### src/rtl/uart_pkg.sv
// Shared definitions for the memory-mapped UART transmitter.
//   - tx_state_e : transmit FSM state encoding
//   - ADDR_*     : I/O window offsets (DATA, STATUS)
//   - STAT_*     : bit positions inside the STATUS read word
//   - status_word: packs the STATUS read word from its three flags
package uart_pkg;

    typedef enum logic [2:0] {
        ST_IDLE   = 3'd0,
        ST_START  = 3'd1,
        ST_DATA   = 3'd2,
        ST_PARITY = 3'd3,
        ST_STOP   = 3'd4
    } tx_state_e;

    localparam logic [1:0] ADDR_DATA   = 2'b00;
    localparam logic [1:0] ADDR_STATUS = 2'b10;

    localparam int STAT_BUSY = 0;
    localparam int STAT_FULL = 1;
    localparam int STAT_OVF  = 2;

    function automatic logic [15:0] status_word(input logic ovf, input logic full,
                                                input logic busy);
        logic [15:0] w;
        w            = 16'h0000;
        w[STAT_OVF]  = ovf;
        w[STAT_FULL] = full;
        w[STAT_BUSY] = busy;
        return w;
    endfunction

endpackage

### src/rtl/uart_tx_io_if.sv
// I/O bus bundle between the MemOrIO decode (master) and uart_tx_io (slave).
//   uarttxcs     chip select
//   uarttxwrite  write strobe, qualified by cs
//   uarttxread   read strobe, qualified by cs
//   uarttxaddr   2-bit offset (DATA / STATUS)
//   uarttxwdata  write byte
//   uarttxrdata  16-bit read data from the slave
//   dbg_state    current transmit FSM state, for observation only
//
// Handshake: there is no valid/ready pair. A transfer happens on every rising
// clk edge where uarttxcs is high together with uarttxwrite (write) or
// uarttxread (read); the slave never stalls. Read data is combinational and
// meaningful only while cs & read are high, 16'h0000 otherwise.
interface uart_tx_io_if;
    import uart_pkg::*;

    logic        uarttxcs;
    logic        uarttxwrite;
    logic        uarttxread;
    logic [1:0]  uarttxaddr;
    logic [7:0]  uarttxwdata;
    logic [15:0] uarttxrdata;
    tx_state_e   dbg_state;

    modport master (
        output uarttxcs, uarttxwrite, uarttxread, uarttxaddr, uarttxwdata,
        input  uarttxrdata, dbg_state
    );

    modport slave (
        input  uarttxcs, uarttxwrite, uarttxread, uarttxaddr, uarttxwdata,
        output uarttxrdata, dbg_state
    );

endinterface

### src/rtl/uart_tx_fifo.sv
// Transmit byte buffer.
//   clk, rst : clock, asynchronous active-high reset (empties the buffer)
//   push     : write request; honoured when not full, or when full and popping
//   pop      : read request; honoured when not empty
//   wdata    : byte to store
//   rdata    : oldest stored byte (valid when !empty)
//   full     : DEPTH entries stored
//   empty    : nothing stored
// Pointers carry one extra wrap bit so full and empty are distinguishable.
// There is no bypass: a byte pushed on one edge is visible on rdata after it.
module uart_tx_fifo #(
    parameter int DEPTH = 8,
    parameter int WIDTH = 8
) (
    input  logic             clk,
    input  logic             rst,
    input  logic             push,
    input  logic             pop,
    input  logic [WIDTH-1:0] wdata,
    output logic [WIDTH-1:0] rdata,
    output logic             full,
    output logic             empty
);

    localparam int AW = $clog2(DEPTH);

    logic [WIDTH-1:0] mem_q [DEPTH];
    logic [AW:0]      wptr_q, wptr_d;
    logic [AW:0]      rptr_q, rptr_d;
    logic             push_ok;
    logic             pop_ok;

    assign empty = (wptr_q == rptr_q);
    assign full  = (wptr_q[AW] != rptr_q[AW]) && (wptr_q[AW-1:0] == rptr_q[AW-1:0]);

    // A pop on the same edge frees the slot, so a push into a full buffer is
    // still accepted when it coincides with a pop.
    assign pop_ok  = pop && !empty;
    assign push_ok = push && (!full || pop_ok);

    assign rdata = mem_q[rptr_q[AW-1:0]];

    always_comb begin
        wptr_d = wptr_q;
        rptr_d = rptr_q;
        if (push_ok) wptr_d = wptr_q + 1'b1;
        if (pop_ok)  rptr_d = rptr_q + 1'b1;
    end

    always_ff @(posedge clk or posedge rst) begin
        if (rst) begin
            wptr_q <= '0;
            rptr_q <= '0;
        end else begin
            wptr_q <= wptr_d;
            rptr_q <= rptr_d;
        end
    end

    always_ff @(posedge clk) begin
        if (push_ok) mem_q[wptr_q[AW-1:0]] <= wdata;
    end

endmodule

### src/rtl/uart_tx_io.sv
// Memory-mapped UART transmitter (8N1, or 8E1 with UART_TX_PARITY_EN defined).
//   clk  : cpu clock
//   rst  : asynchronous active-high reset; aborts any frame immediately
//   bus  : uart_tx_io_if.slave - chip select, read/write strobes, offset,
//          write byte, read data, FSM state for observation
//   tx   : serial line, idle high, registered
// DATA offset write queues a byte (dropped with sticky overflow when full).
// STATUS offset write clears overflow; STATUS read = {13'b0, ovf, full, busy}.
// Build option: define UART_TX_PARITY_EN to append an even-parity bit after
// bit 7 (frame becomes 11 bit times instead of 10).
module uart_tx_io
    import uart_pkg::*;
#(
    parameter int CLK_FREQ_HZ = 23_000_000,
    parameter int BAUD        = 115_200,
    parameter int FIFO_DEPTH  = 8
) (
    input  logic          clk,
    input  logic          rst,
    uart_tx_io_if.slave   bus,
    output logic          tx
);

    localparam int DIV   = CLK_FREQ_HZ / BAUD;
    localparam int CNT_W = $clog2(DIV);
    localparam logic [CNT_W-1:0] CNT_LAST = CNT_W'(DIV - 1);

    tx_state_e        state_q, state_d;
    logic             tx_q, tx_d;
    logic [7:0]       shift_q, shift_d;
    logic [2:0]       bit_idx_q, bit_idx_d;
    logic [CNT_W-1:0] cnt_q, cnt_d;
    logic             overflow_q, overflow_d;
`ifdef UART_TX_PARITY_EN
    logic             parity_q, parity_d;
`endif

    logic       fifo_pop;
    logic       fifo_full;
    logic       fifo_empty;
    logic [7:0] fifo_rdata;
    logic       push_req;
    logic       clr_ovf;
    logic       bit_end;
    logic       busy;

    assign push_req = bus.uarttxcs && bus.uarttxwrite && (bus.uarttxaddr == ADDR_DATA);
    assign clr_ovf  = bus.uarttxcs && bus.uarttxwrite && (bus.uarttxaddr == ADDR_STATUS);
    assign bit_end  = (cnt_q == CNT_LAST);
    assign busy     = (state_q != ST_IDLE) || !fifo_empty;

    uart_tx_fifo #(
        .DEPTH (FIFO_DEPTH),
        .WIDTH (8)
    ) u_fifo (
        .clk   (clk),
        .rst   (rst),
        .push  (push_req),
        .pop   (fifo_pop),
        .wdata (bus.uarttxwdata),
        .rdata (fifo_rdata),
        .full  (fifo_full),
        .empty (fifo_empty)
    );

    always_comb begin
        state_d    = state_q;
        tx_d       = tx_q;
        shift_d    = shift_q;
        bit_idx_d  = bit_idx_q;
        cnt_d      = bit_end ? '0 : cnt_q + CNT_W'(1);
        overflow_d = overflow_q;
        fifo_pop   = 1'b0;
`ifdef UART_TX_PARITY_EN
        parity_d   = parity_q;
`endif

        case (state_q)
            ST_IDLE: begin
                cnt_d = '0;
                tx_d  = 1'b1;
                if (!fifo_empty) begin
                    fifo_pop = 1'b1;
                    state_d  = ST_START;
                    shift_d  = fifo_rdata;
                    tx_d     = 1'b0;
`ifdef UART_TX_PARITY_EN
                    parity_d = ^fifo_rdata;
`endif
                end
            end
            // The shift register is pre-shifted as each bit is launched, so
            // shift_q[0] always holds the next bit to put on the line.
            ST_START: begin
                if (bit_end) begin
                    state_d   = ST_DATA;
                    tx_d      = shift_q[0];
                    shift_d   = shift_q >> 1;
                    bit_idx_d = 3'd0;
                end
            end
            ST_DATA: begin
                if (bit_end) begin
                    if (bit_idx_q == 3'd7) begin
`ifdef UART_TX_PARITY_EN
                        state_d = ST_PARITY;
                        tx_d    = parity_q;
`else
                        state_d = ST_STOP;
                        tx_d    = 1'b1;
`endif
                    end else begin
                        bit_idx_d = bit_idx_q + 3'd1;
                        tx_d      = shift_q[0];
                        shift_d   = shift_q >> 1;
                    end
                end
            end
`ifdef UART_TX_PARITY_EN
            ST_PARITY: begin
                if (bit_end) begin
                    state_d = ST_STOP;
                    tx_d    = 1'b1;
                end
            end
`endif
            // Chain straight into the next start bit when more data waits,
            // so back-to-back frames have no idle gap.
            ST_STOP: begin
                if (bit_end) begin
                    if (!fifo_empty) begin
                        fifo_pop = 1'b1;
                        state_d  = ST_START;
                        shift_d  = fifo_rdata;
                        tx_d     = 1'b0;
`ifdef UART_TX_PARITY_EN
                        parity_d = ^fifo_rdata;
`endif
                    end else begin
                        state_d = ST_IDLE;
                        tx_d    = 1'b1;
                    end
                end
            end
            default: begin
                state_d = ST_IDLE;
                tx_d    = 1'b1;
                cnt_d   = '0;
            end
        endcase

        // A full-buffer write is dropped only if no pop frees a slot this edge.
        if (push_req && fifo_full && !fifo_pop) begin
            overflow_d = 1'b1;
        end else if (clr_ovf) begin
            overflow_d = 1'b0;
        end
    end

    always_ff @(posedge clk or posedge rst) begin
        if (rst) begin
            state_q    <= ST_IDLE;
            tx_q       <= 1'b1;
            shift_q    <= 8'h00;
            bit_idx_q  <= 3'd0;
            cnt_q      <= '0;
            overflow_q <= 1'b0;
`ifdef UART_TX_PARITY_EN
            parity_q   <= 1'b0;
`endif
        end else begin
            state_q    <= state_d;
            tx_q       <= tx_d;
            shift_q    <= shift_d;
            bit_idx_q  <= bit_idx_d;
            cnt_q      <= cnt_d;
            overflow_q <= overflow_d;
`ifdef UART_TX_PARITY_EN
            parity_q   <= parity_d;
`endif
        end
    end

    assign tx            = tx_q;
    assign bus.dbg_state = state_q;
    assign bus.uarttxrdata = (bus.uarttxcs && bus.uarttxread && (bus.uarttxaddr == ADDR_STATUS))
                             ? status_word(overflow_q, fifo_full, busy)
                             : 16'h0000;

endmodule
### src/flat_wrapper.sv
// flat-port wrapper written by rule: the top's interface ports become plain ports
module uart_tx_io_flat import uart_pkg::*;
#(
    parameter int CLK_FREQ_HZ = 23_000_000,
    parameter int BAUD        = 115_200,
    parameter int FIFO_DEPTH  = 8
)
  (clk, rst, tx, bus_uarttxcs, bus_uarttxwrite, bus_uarttxread, bus_uarttxaddr, bus_uarttxwdata, bus_uarttxrdata, bus_dbg_state);
  uart_tx_io_if bus_i ();
  input  logic clk;
  input  logic rst;
  output logic tx;
  input wire logic [$bits(bus_i.uarttxcs)-1:0] bus_uarttxcs;
  input wire logic [$bits(bus_i.uarttxwrite)-1:0] bus_uarttxwrite;
  input wire logic [$bits(bus_i.uarttxread)-1:0] bus_uarttxread;
  input wire logic [$bits(bus_i.uarttxaddr)-1:0] bus_uarttxaddr;
  input wire logic [$bits(bus_i.uarttxwdata)-1:0] bus_uarttxwdata;
  output wire logic [$bits(bus_i.uarttxrdata)-1:0] bus_uarttxrdata;
  output wire logic [$bits(bus_i.dbg_state)-1:0] bus_dbg_state;
  assign bus_i.uarttxcs = bus_uarttxcs;
  assign bus_i.uarttxwrite = bus_uarttxwrite;
  assign bus_i.uarttxread = bus_uarttxread;
  assign bus_i.uarttxaddr = bus_uarttxaddr;
  assign bus_i.uarttxwdata = bus_uarttxwdata;
  assign bus_uarttxrdata = bus_i.uarttxrdata;
  assign bus_dbg_state = bus_i.dbg_state;
  uart_tx_io #(.CLK_FREQ_HZ(CLK_FREQ_HZ), .BAUD(BAUD), .FIFO_DEPTH(FIFO_DEPTH)) u_core (.clk(clk), .rst(rst), .bus(bus_i), .tx(tx));
endmodule
### config.mk
export PLATFORM = ihp-sg13g2
export DESIGN_NAME = uart_tx_io_flat
export DESIGN_NICKNAME = d
export VERILOG_FILES = /design/src/rtl/uart_pkg.sv /design/src/rtl/uart_tx_io_if.sv /design/src/rtl/uart_tx_fifo.sv /design/src/rtl/uart_tx_io.sv /design/src/flat_wrapper.sv
export SDC_FILE = /design/constraint.sdc
export NUM_CORES = 1
export LEC_CHECK = 0
export BUFFER_PORTS_ARGS = -buffer_cell sg13g2_buf_2
export CAP_MARGIN = 20
export CORE_MARGIN = 17
export CORE_UTILIZATION = 54
export CTS_BUF_LIST = sg13g2_buf_16
export DETAILED_ROUTE_END_ITERATION = 10
export PLACE_DENSITY = 0.77
export SLEW_MARGIN = 0
export SYNTH_ARGS = -nofsm -noshare
export SYNTH_HDL_FRONTEND = slang
export SYNTH_SLANG_ARGS = --single-unit
### constraint.sdc
create_clock -name clk -period 1.4 [get_ports clk]
set_clock_uncertainty 0.2 [all_clocks]
set_input_delay 0.14 -clock clk [delete_from_list [all_inputs] [get_ports clk]]
set_output_delay 0.14 -clock clk [all_outputs]
set_load 0.005 [all_outputs]
==> results.json, run 1 <==
{
  "syn_area_mm2": 0.00868,
  "cts-htree-levels": 4,
  "final_area_mm2": 0.0107,
  "synthTopCellsByArea": "dfrbpq_1, mux2_1, mux4_1",
  "worstPathRequired_ps": 1060,
  "slew_viol_final": 0,
  "num_io_pins": 35,
  "r2r_setup_slack_ps": -30,
  "max_slew.worst_pin.slew_ps": 261,
  "clockBufferDepth": 2,
  "crit_path_end_kind": "primary output",
  "core-area_mm2": 0.0157,
  "synth_seq_cells": 96,
  "tap_cells": 0,
  "die_h_um": 161,
  "synth.largest_area_cell": "dfrbpq_1",
  "clock_sinks": 96,
  "fmax_mhz": 698,
  "wl_per_cell_um": 26.4,
  "yosysUniqueCellTypes": 34,
  "syn2layout_area_growth_pct": 23.6,
  "grt_first_pass_wirelength_um": 22400,
  "routabilityCongestion": 0.458,
  "cts_inserted_buffers": 17,
  "drv_fanout": 1,
  "rows": 33,
  "fin_crit_sh_pct": 102,
  "hold_path.class": "in -> async",
  "ys_warn_count": 1,
  "portBuffers": 21,
  "leakage_uw": 0.401,
  "cts-root-buf": "buf_16",
  "finalHoldViolations": 0,
  "worstSetupEndpoint": "bus_uarttxrdata[0]",
  "final_nets": 542,
  "synth.most_common_cell": "dfrbpq_1",
  "finalCriticalPeriod_ps": 1430,
  "synth_top_area_share_pct": 54.2,
  "synthCells": 383,
  "cts_tree": "built",
  "setup_ws_ps": -33.0,
  "drtAntennaViolNets": 0,
  "grt_max_degree": 17,
  "layout-drive-gt1-share_pct": 16.0,
  "critPathLaunchType": "register",
  "slew_headroom_pct": 89.6,
  "dp_cells": 486,
  "yosys-top-cells-count": "dfrbpq_1, mux2_1, buf_1, nor2_1, mux4_1",
  "fin_util_pct": 68.2,
  "routed_wl_um": 13900,
  "dp_hpwl_um": 9760,
  "crit_start": "u_core.u_fifo.wptr_q[2]$_DFFE_PP0P_",
  "rr_worst_depth": 7,
  "dieArea_mm2": 0.0259,
  "regToRegEndpoint": "u_core.u_fifo.mem_q[0][2]$_DFFE_PP_",
  "dr.pass1.iters": 4,
  "vias": 3066,
  "start_util_pct": 55.1,
  "synth_area_per_cell_um2": 22.7,
  "n_fill_cell": 663,
  "grt_pass1_vias": 3322,
  "die_x_um": 161,
  "clk_pin_slew_ps": 20,
  "n_antenna_cell": 0,
  "postPlaceCellArea_mm2": 0.00959,
  "clk_latency_ps": 210,
  "overflow": 0,
  "power_density_mw_per_mm2": 1050,
  "stdcell_count": 525,
  "rsz0062_at_grt": "true",
  "setup_violations": 43,
  "grt_use_total_pct": 7.61,
  "vias_per_cell": 5.84,
  "status": "complete, but fails checks",
  "ir_drop_mv": 14.3,
  "antenna_found_initial": 0,
  "crit_path_max_fanout": 3,
  "drt_iter0_markers": 120,
  "drc": 0,
  "drv_cap": 0,
  "yosysSeqAreaShare_pct": 54.2,
  "rr_startpoint": "u_core.cnt_q[1]$_DFF_PP0_",
  "synthFlopType": "dfrbpq_1",
  "arrival_ps": 1090,
  "violations": "fanout limit, setup timing",
  "worstSetupPathType": "reg -> out"
}
sequential cells by signal (all words and copies together) (netlist names):
register and cells:
u_core.bit_idx_q 3, u_core.bus.dbg_state 3, u_core.cnt_q 8, u_core.overflow_q 1
u_core.shift_q 8, u_core.tx 1, u_core.u_fifo.mem_q 64, u_core.u_fifo.rptr_q 4
u_core.u_fifo.wptr_q 4
logic make-up after synthesis:
group	after synthesis	synth area share (%)
mux	105	25.6
flops	96	54.2
simple gates	77	8.05
buf+inv	58	5.77
compound gates	24	2.72
xor+xnor	21	3.51
other cells	2	0.167
layout by cell type (no fill, tap or decap), types with 2 or more instances in the layout:
master and count:
dfrbpq_1 92, mux2_1 89, tiehi 64, buf_1 43, buf_2 27, buf_16 18
nor2_1 17, mux4_1 16, buf_8 14, o21ai_1 13, tielo 13, xnor2_1 12
inv_1 10, xor2_1 9, nand2_1 9, dlygate4sd3_1 9, nand3_1 8, nand4_1 6
nor3_1 6, nor2_2 5, a21oi_1 5, buf_4 4, dfrbpq_2 4, or2_1 3
nand2b_1 3, nor4_1 3, nor2b_2 2, and2_1 2, a21oi_2 2, nand2_2 2
nand3b_1 2, nor2b_1 2, and3_2 2, a22oi_1 2
per-stage QoR:
stage	worst slack, ps	power, µW	TNS [ps]	hold slack [ps]
after detailed placement	-99.5	8430	-1160	88.1
after global routing	-129	11700	-6230	47.2
final	-33.0	11200	-560	58.1
after floorplan	31.5	7690	0	19.2
after global placement	-66.5	8320	-238	78.7
after CTS	-20.5	11100	-368	43.1
power by group:
part | internal, µW | switching, µW | total [µW]
combinational | 2010 | 1240 | 3250
sequential | 5070 | 375 | 5450
clock | 1750 | 788 | 2540
area by class of cell:
class / count / area [µm²] / area share, %
flip-flops and latches: 96 / 4710 / 43.9
multi-input cells: 227 / 3500 / 32.6
repair buffers: 98 / 1140 / 10.6
clock buffers: 17 / 771 / 7.19
tie cells: 77 / 559 / 5.21
inverters: 10 / 54.4 / 0.507
critical path: stages (launching register included):
cell,delay (ps)
dfrbpq_2,190
xor2_1,120
buf_1,90
or4_1,230
nor3_1,100
nor2_1,60
buf_2,80
metal layers:
layer | up-vias | wire length, µm | global-route usage, % | part of all wire [%]
Metal1 | 1634 | - | - | -
Metal2 | 1397 | 8230 | 20.7 | 59
Metal3 | 35 | 5470 | 10.9 | 39
Metal4 | 0 | 153 | 0 | 1.1
Metal5 | - | 0 | 0 | 0
worst min path at each step:
stage,startpoint,end,slack [ps],cells after the start
after global placement,u_core.overflow_q$_DFFE_PP0P_,u_core.overflow_q$_DFFE_PP0P_,80,2
final,rst,u_core.shift_q[7]$_DFFE_PP0P_,60,2
after CTS,bus_uarttxwrite,u_core.overflow_q$_DFFE_PP0P_,40,5
after global routing,rst,u_core.shift_q[7]$_DFFE_PP0P_,50,2
after floorplan,bus_uarttxaddr[1],u_core.overflow_q$_DFFE_PP0P_,20,1
after detailed placement,u_core.overflow_q$_DFFE_PP0P_,u_core.overflow_q$_DFFE_PP0P_,90,2
timing repair:
action                                 4_1_cts  5_1_grt
hold buffers                                 9        0
endpoints found under the hold margin       60        0
setup endpoints to repair                   67       81
resized for setup                           11       15
setup buffers                                7        7
pin swaps                                   12       12
Power figures use the tool's default switching activity.
==> inputs of run 2 (changes only) <==
GPL_TIMING_DRIVEN = 0   (was default)
HOLD_SLACK_MARGIN = 0.06   (was default)
==> results.json, run 2 (same netlist as run 1, synthesis figures left out) <==
{
  "ir_drop_mv": 14.5,
  "status": "complete, but fails checks",
  "fmax_mhz": 674,
  "path_cells": "xor2_1, nor3_2, nand2_1, buf_4, buf_8, o21ai_1, buf_4, buf_16, mux2_1",
  "overflow": 0,
  "crit_path_max_fanout": 8,
  "die_h_um": 161,
  "crit_path_end_kind": "register",
  "layout-drive-gt1-share_pct": 18.7,
  "grt_first_pass_wirelength_um": 23200,
  "antenna_found_initial": 0,
  "clockBufferDepth": 2,
  "worstSetupPathType": "reg -> reg",
  "worstPathRequired_ps": 1290,
  "violations": "fanout limit, setup timing",
  "drv_cap": 0,
  "postPlaceCellArea_mm2": 0.00946,
  "routed_wl_um": 15100,
  "swShare_pct": 21.8,
  "wl_per_cell_um": 28.3,
  "setup_ws_ps": -82.6,
  "hold_path.class": "in -> async",
  "clk_pin_slew_ps": 30,
  "drc": 0,
  "fin_util_pct": 70.0,
  "slew_viol_final": 0,
  "final_cell_mix": "mux2_1, dfrbpq_1, tiehi",
  "clk_latency_ps": 210,
  "clock_sinks": 96,
  "cts-root-buf": "buf_16",
  "core-area_mm2": 0.0157,
  "seqPwrFrac_pct": 47.1,
  "rsz0062_at_grt": "true",
  "start_util_pct": 55.1,
  "grt_pass1_vias": 3309,
  "dp_hpwl_um": 9860,
  "fin_crit_sh_pct": 106,
  "syn2layout_area_growth_pct": 26.9,
  "portBuffers": 13,
  "critPathLaunchType": "register",
  "crit_top_cell": "buf_4",
  "die_x_um": 161,
  "setup_violations": 61,
  "p_comb_share_pct": 30.7,
  "largest_reg_flops": 64,
  "finalHoldViolations": 0,
  "pwr-share-clk_pct": 22.1,
  "leakage_uw": 0.390,
  "tap_cells": 0,
  "vias": 3176,
  "max_stage_delay_ps": 190,
  "power_density_mw_per_mm2": 1050,
  "final_nets": 551,
  "num_io_pins": 35,
  "final_area_mm2": 0.0110,
  "drtAntennaViolNets": 0,
  "drv_fanout": 1,
  "routabilityCongestion": 0.456,
  "dieArea_mm2": 0.0259,
  "cpMaxStageDelayCell": "dfrbpq_2",
  "max_slew.worst_pin.slew_ps": 254,
  "finalCriticalPeriod_ps": 1480,
  "dr.pass1.iters": 4,
  "drt_iter0_markers": 253,
  "slew_headroom_pct": 89.9,
  "layout_commonest_cell": "mux2_1",
  "n_antenna_cell": 0,
  "n_fill_cell": 662,
  "p_sw_uw": 2520,
  "crit_start": "u_core.u_fifo.rptr_q[1]$_DFFE_PP0P_",
  "vias_per_cell": 5.95,
  "grt_max_degree": 17,
  "p_int_uw": 9030,
  "arrival_ps": 1370,
  "cts_inserted_buffers": 17,
  "rows": 33,
  "post-place-ws_ps": -544,
  "cts_tree": "built",
  "cts-htree-levels": 4,
  "grt_use_total_pct": 8.06,
  "rr_startpoint": "u_core.u_fifo.rptr_q[1]$_DFFE_PP0P_"
}
-- run 2: repair_timing --
item                       in CTS  in global routing
pin swaps                      14                 16
resized for setup              67                 17
gates cloned                    0                  0
setup buffers                  26                  4
setup endpoints to repair      88                 86
hold buffers                    8                  1
hold endpoints to repair       65                  8
-- run 2: power groups by stage --
stage / combinational (µW) / sequential [µW] / clock (µW)
global route: 3800 / 5520 / 2670
detailed placement: 2900 / 5420 / 0
finish: 3550 / 5450 / 2560
floorplan: 2390 / 5300 / 0
CTS: 3440 / 5430 / 2570
global placement: 2760 / 5380 / 0
-- run 2: final cells by class --
cell class	count	area, µm²	share of cell area [%]
clock buffers	17	771	7.00
multi-input cells	227	3520	31.9
inverters	10	59.9	0.543
repair buffers	67	900	8.17
tie cells	77	559	5.07
flip-flops and latches	96	4720	42.9
plain buffers	40	488	4.43
-- run 2: worst paths after layout --
kind                                                       end  slack (ps)  depth (start not counted)
setup / recovery           u_core.u_fifo.mem_q[7][0]$_DFFE_PP_         -80                          9
hold / removal                   u_core.overflow_q$_DFFE_PP0P_          70                          3
setup reg to reg           u_core.u_fifo.mem_q[7][0]$_DFFE_PP_         -80                          9
hold reg to reg                      u_core.cnt_q[0]$_DFF_PP0_          90                          1
max in group asynchronous        u_core.shift_q[3]$_DFFE_PP0P_         350                          5
min in group clk                 u_core.overflow_q$_DFFE_PP0P_          80                          5
-- run 2: through the flow --
stage	power, µW	cells	TNS (ps)	hold slack, ps
2_1_floorplan	7690	458	0	19.2
3_3_place_gp	8150	471	-11180	78.8
3_5_place_dp	8320	487	-20680	97.7
4_1_cts	11400	532	-1600	6.16
5_1_grt	12000	534	-7580	75.6
6_report	11600	534	-2780	72.6
-- run 2: critical path: cells and delay by family, from the launching register on --
| kind | cells | cell delay [ps] |
|---|---|---|
| buffers and inverters | 4 | 380 |
| and+or+nand+nor | 2 | 200 |
| DFF | 1 | 190 |
| muxes | 1 | 160 |
| xor gates and xnor gates | 1 | 120 |
| AOI/OAI and AO/OA | 1 | 100 |
-- run 2: routing by layer --
| metal | wire length [µm] | share of wire [%] | GRT usage (%) | vias up |
|---|---|---|---|---|
| Metal5 | 0 | 0 | 0 | - |
| Metal4 | 461 | 3.1 | 0.0702 | 0 |
| Metal3 | 5770 | 38 | 11.2 | 73 |
| Metal2 | 8880 | 59 | 22.4 | 1460 |
| Metal1 | - | - | - | 1643 |
==> inputs of run 3 (changes only) <==
ABC_AREA = 1   (was default)
HOLD_SLACK_MARGIN = 0.15   (was 0.06)
TNS_END_PERCENT = 10   (was default)
==> results.json, run 3 <==
{
  "status": "complete, but fails checks",
  "violations": "fanout limit, setup timing",
  "routed_wl_um": 23400,
  "finalHoldWorstSlack_ps": 52.9,
  "wl_per_cell_um": 26.6,
  "setup_ws_ps": -111,
  "hold_path.class": "in -> reg",
  "synth_area_per_cell_um2": 15.0,
  "overflow": 0,
  "ys_warn_count": 1,
  "cts_tree": "built",
  "synth_seq_cells": 96,
  "arrival_ps": 1390,
  "cts-htree-levels": 4,
  "grtUsagemetal3_pct": 16.4,
  "dp_hpwl_um": 13700,
  "wl_metal4_um": 2460,
  "drtAntennaViolNets": 0,
  "rsz0062_at_grt": "true",
  "worstSetupPathType": "reg -> reg",
  "post-place-ws_ps": -579,
  "dieArea_mm2": 0.0267,
  "vias": 5339,
  "synth.most_common_cell": "nand2_1",
  "slew_viol_final": 0,
  "syn2layout_area_growth_pct": 46.8,
  "fin_crit_sh_pct": 108,
  "num_io_pins": 35,
  "n_antenna_cell": 0,
  "synth_top_area_share_pct": 52.1,
  "clk_latency_ps": 210,
  "yosysSeqAreaShare_pct": 52.1,
  "max_stage_delay_ps": 210,
  "layout-drive-gt1-share_pct": 20.0,
  "metal3WireLength_um": 9200,
  "drv_fanout": 1,
  "start_util_pct": 56.3,
  "cts_inserted_buffers": 17,
  "crit_path_max_fanout": 8,
  "use_metal4_pct": 0.856,
  "leakage_uw": 0.309,
  "drc": 0,
  "slew_headroom_pct": 85.7,
  "yosysUniqueCellTypes": 31,
  "rows": 33,
  "path_cells": "buf_8, buf_8, nand2_2, inv_2, buf_8, buf_8, buf_8, nand2_1, nand3_1, nand3_1, and2_1, a21oi_1",
  "finalCriticalPeriod_ps": 1510,
  "cts-root-buf": "buf_16",
  "core-area_mm2": 0.0160,
  "n_fill_cell": 536,
  "synthCells": 601,
  "largest_reg_flops": 64,
  "drv_cap": 0,
  "tap_cells": 0,
  "setup_violations": 68,
  "grt_first_pass_wirelength_um": 34700,
  "grt_use_total_pct": 11.5,
  "fin_util_pct": 82.6,
  "synth.largest_area_cell": "dfrbpq_1",
  "yosys-top-cells-count": "nand2_1, dfrbpq_1, o21ai_1, inv_1, nand4_1",
  "drt_iter0_markers": 536,
  "top_usage_layer": "Metal2",
  "cpMaxStageDelayCell": "dfrbpq_2",
  "dr.pass1.iters": 5,
  "finalHoldViolations": 0,
  "clockBufferDepth": 2,
  "critPathLaunchType": "register",
  "die_x_um": 163,
  "max_slew.worst_pin.slew_ps": 359,
  "portBuffers": 21,
  "clock_sinks": 96,
  "die_h_um": 163,
  "fmax_mhz": 662,
  "final_cell_mix": "nand2_1, dlygate4sd3_1, dfrbpq_1",
  "ir_drop_mv": 22.1,
  "grt_pass1_vias": 5121,
  "syn_area_mm2": 0.00903,
  "final_nets": 896,
  "routabilityCongestion": 0.471,
  "synthFlopType": "dfrbpq_1",
  "vias_per_cell": 6.07,
  "layout_commonest_cell": "nand2_1",
  "worstPathRequired_ps": 1280,
  "power_density_mw_per_mm2": 702,
  "gr-usage-metal2_pct": 30.5,
  "grt_max_degree": 17,
  "crit_path_end_kind": "register",
  "clk_pin_slew_ps": 20,
  "routedLengthmetal2_um": 11700,
  "synthTopCellsByArea": "dfrbpq_1, nand2_1, o21ai_1",
  "crit_top_cell": "buf_8",
  "antenna_found_initial": 0
}
[run 3: per-layer routing]
metal   vias to the layer above  share of wire (%)
Metal5                        -              0.068
Metal1                     2520                  -
Metal2                     2473                 50
Metal4                        4                 11
Metal3                      342                 39
[run 3: cell type report]
| class | instances | area (µm²) | share of cell area, % |
|---|---|---|---|
| multi-input combinational | 408 | 3720 | 28.0 |
| buffer | 45 | 564 | 4.26 |
| sequential | 96 | 4720 | 35.6 |
| tie | 77 | 559 | 4.21 |
| timing repair buffer | 187 | 2630 | 19.9 |
| inverter | 49 | 292 | 2.20 |
| clock buffer | 17 | 771 | 5.82 |
[run 3: logic make-up (layout without fill, tap and decap cells)]
kind of cell | after synthesis | in the layout | synth area share [%]
flip-flops | 96 | 96 | 52.1
AND/OR/NAND/NOR | 314 | 314 | 29.1
other | 2 | 77 | 0.161
XOR/XNOR | 9 | 9 | 1.45
buffers and inverters | 95 | 298 | 8.40
AO/OA/AOI/OAI | 85 | 85 | 8.82
[run 3: final timing paths]
check	from	to	slack (ps)	cells after the start
min in group asynchronous	rst	u_core.u_fifo.rptr_q[3]$_DFFE_PP0P_	460	4
max in group asynchronous	rst	u_core.shift_q[1]$_DFFE_PP0P_	90	6
hold reg to reg	u_core.u_fifo.wptr_q[3]$_DFFE_PP0P_	u_core.u_fifo.wptr_q[3]$_DFFE_PP0P_	140	2
hold / removal	bus_uarttxaddr[0]	u_core.u_fifo.wptr_q[3]$_DFFE_PP0P_	50	4
setup / recovery	u_core.u_fifo.rptr_q[1]$_DFFE_PP0P_	u_core.shift_q[4]$_DFFE_PP0P_	-110	12
setup reg to reg	u_core.u_fifo.rptr_q[1]$_DFFE_PP0P_	u_core.shift_q[4]$_DFFE_PP0P_	-110	12
[run 3: worst max-delay path: cells and delay by family, from the launching register on]
family / cells / cell delay [ps]
compound gates: 1 / 90
buf+inv: 6 / 500
flops: 1 / 210
simple gates: 5 / 390
[run 3: timing repair]
action / 4_1_cts / 5_1_grt
setup buffers: 29 / 12
gates resized for setup: 96 / 48
hold buffers: 81 / 10
pin swaps: 17 / 14
endpoints found under the setup margin: 82 / 88
hold endpoints to repair: 87 / 13
[run 3: where the power goes]
part           switching (µW)  internal (µW)
logic                     909           1120
registers                 186           4530
clock network             805           1750
total                    1900           7400
[run 3: per-stage QoR]
step | instances | power, µW | area [µm²] | TNS, ps
global placement | 697 | 5720 | 9770 | -2650
floorplan | 676 | 5460 | 9580 | 0
detailed placement | 731 | 5820 | 10000 | -32540
CTS | 857 | 8980 | 12800 | -1570
finish | 879 | 9300 | 13300 | -3070
global route | 879 | 9590 | 13300 | -9240
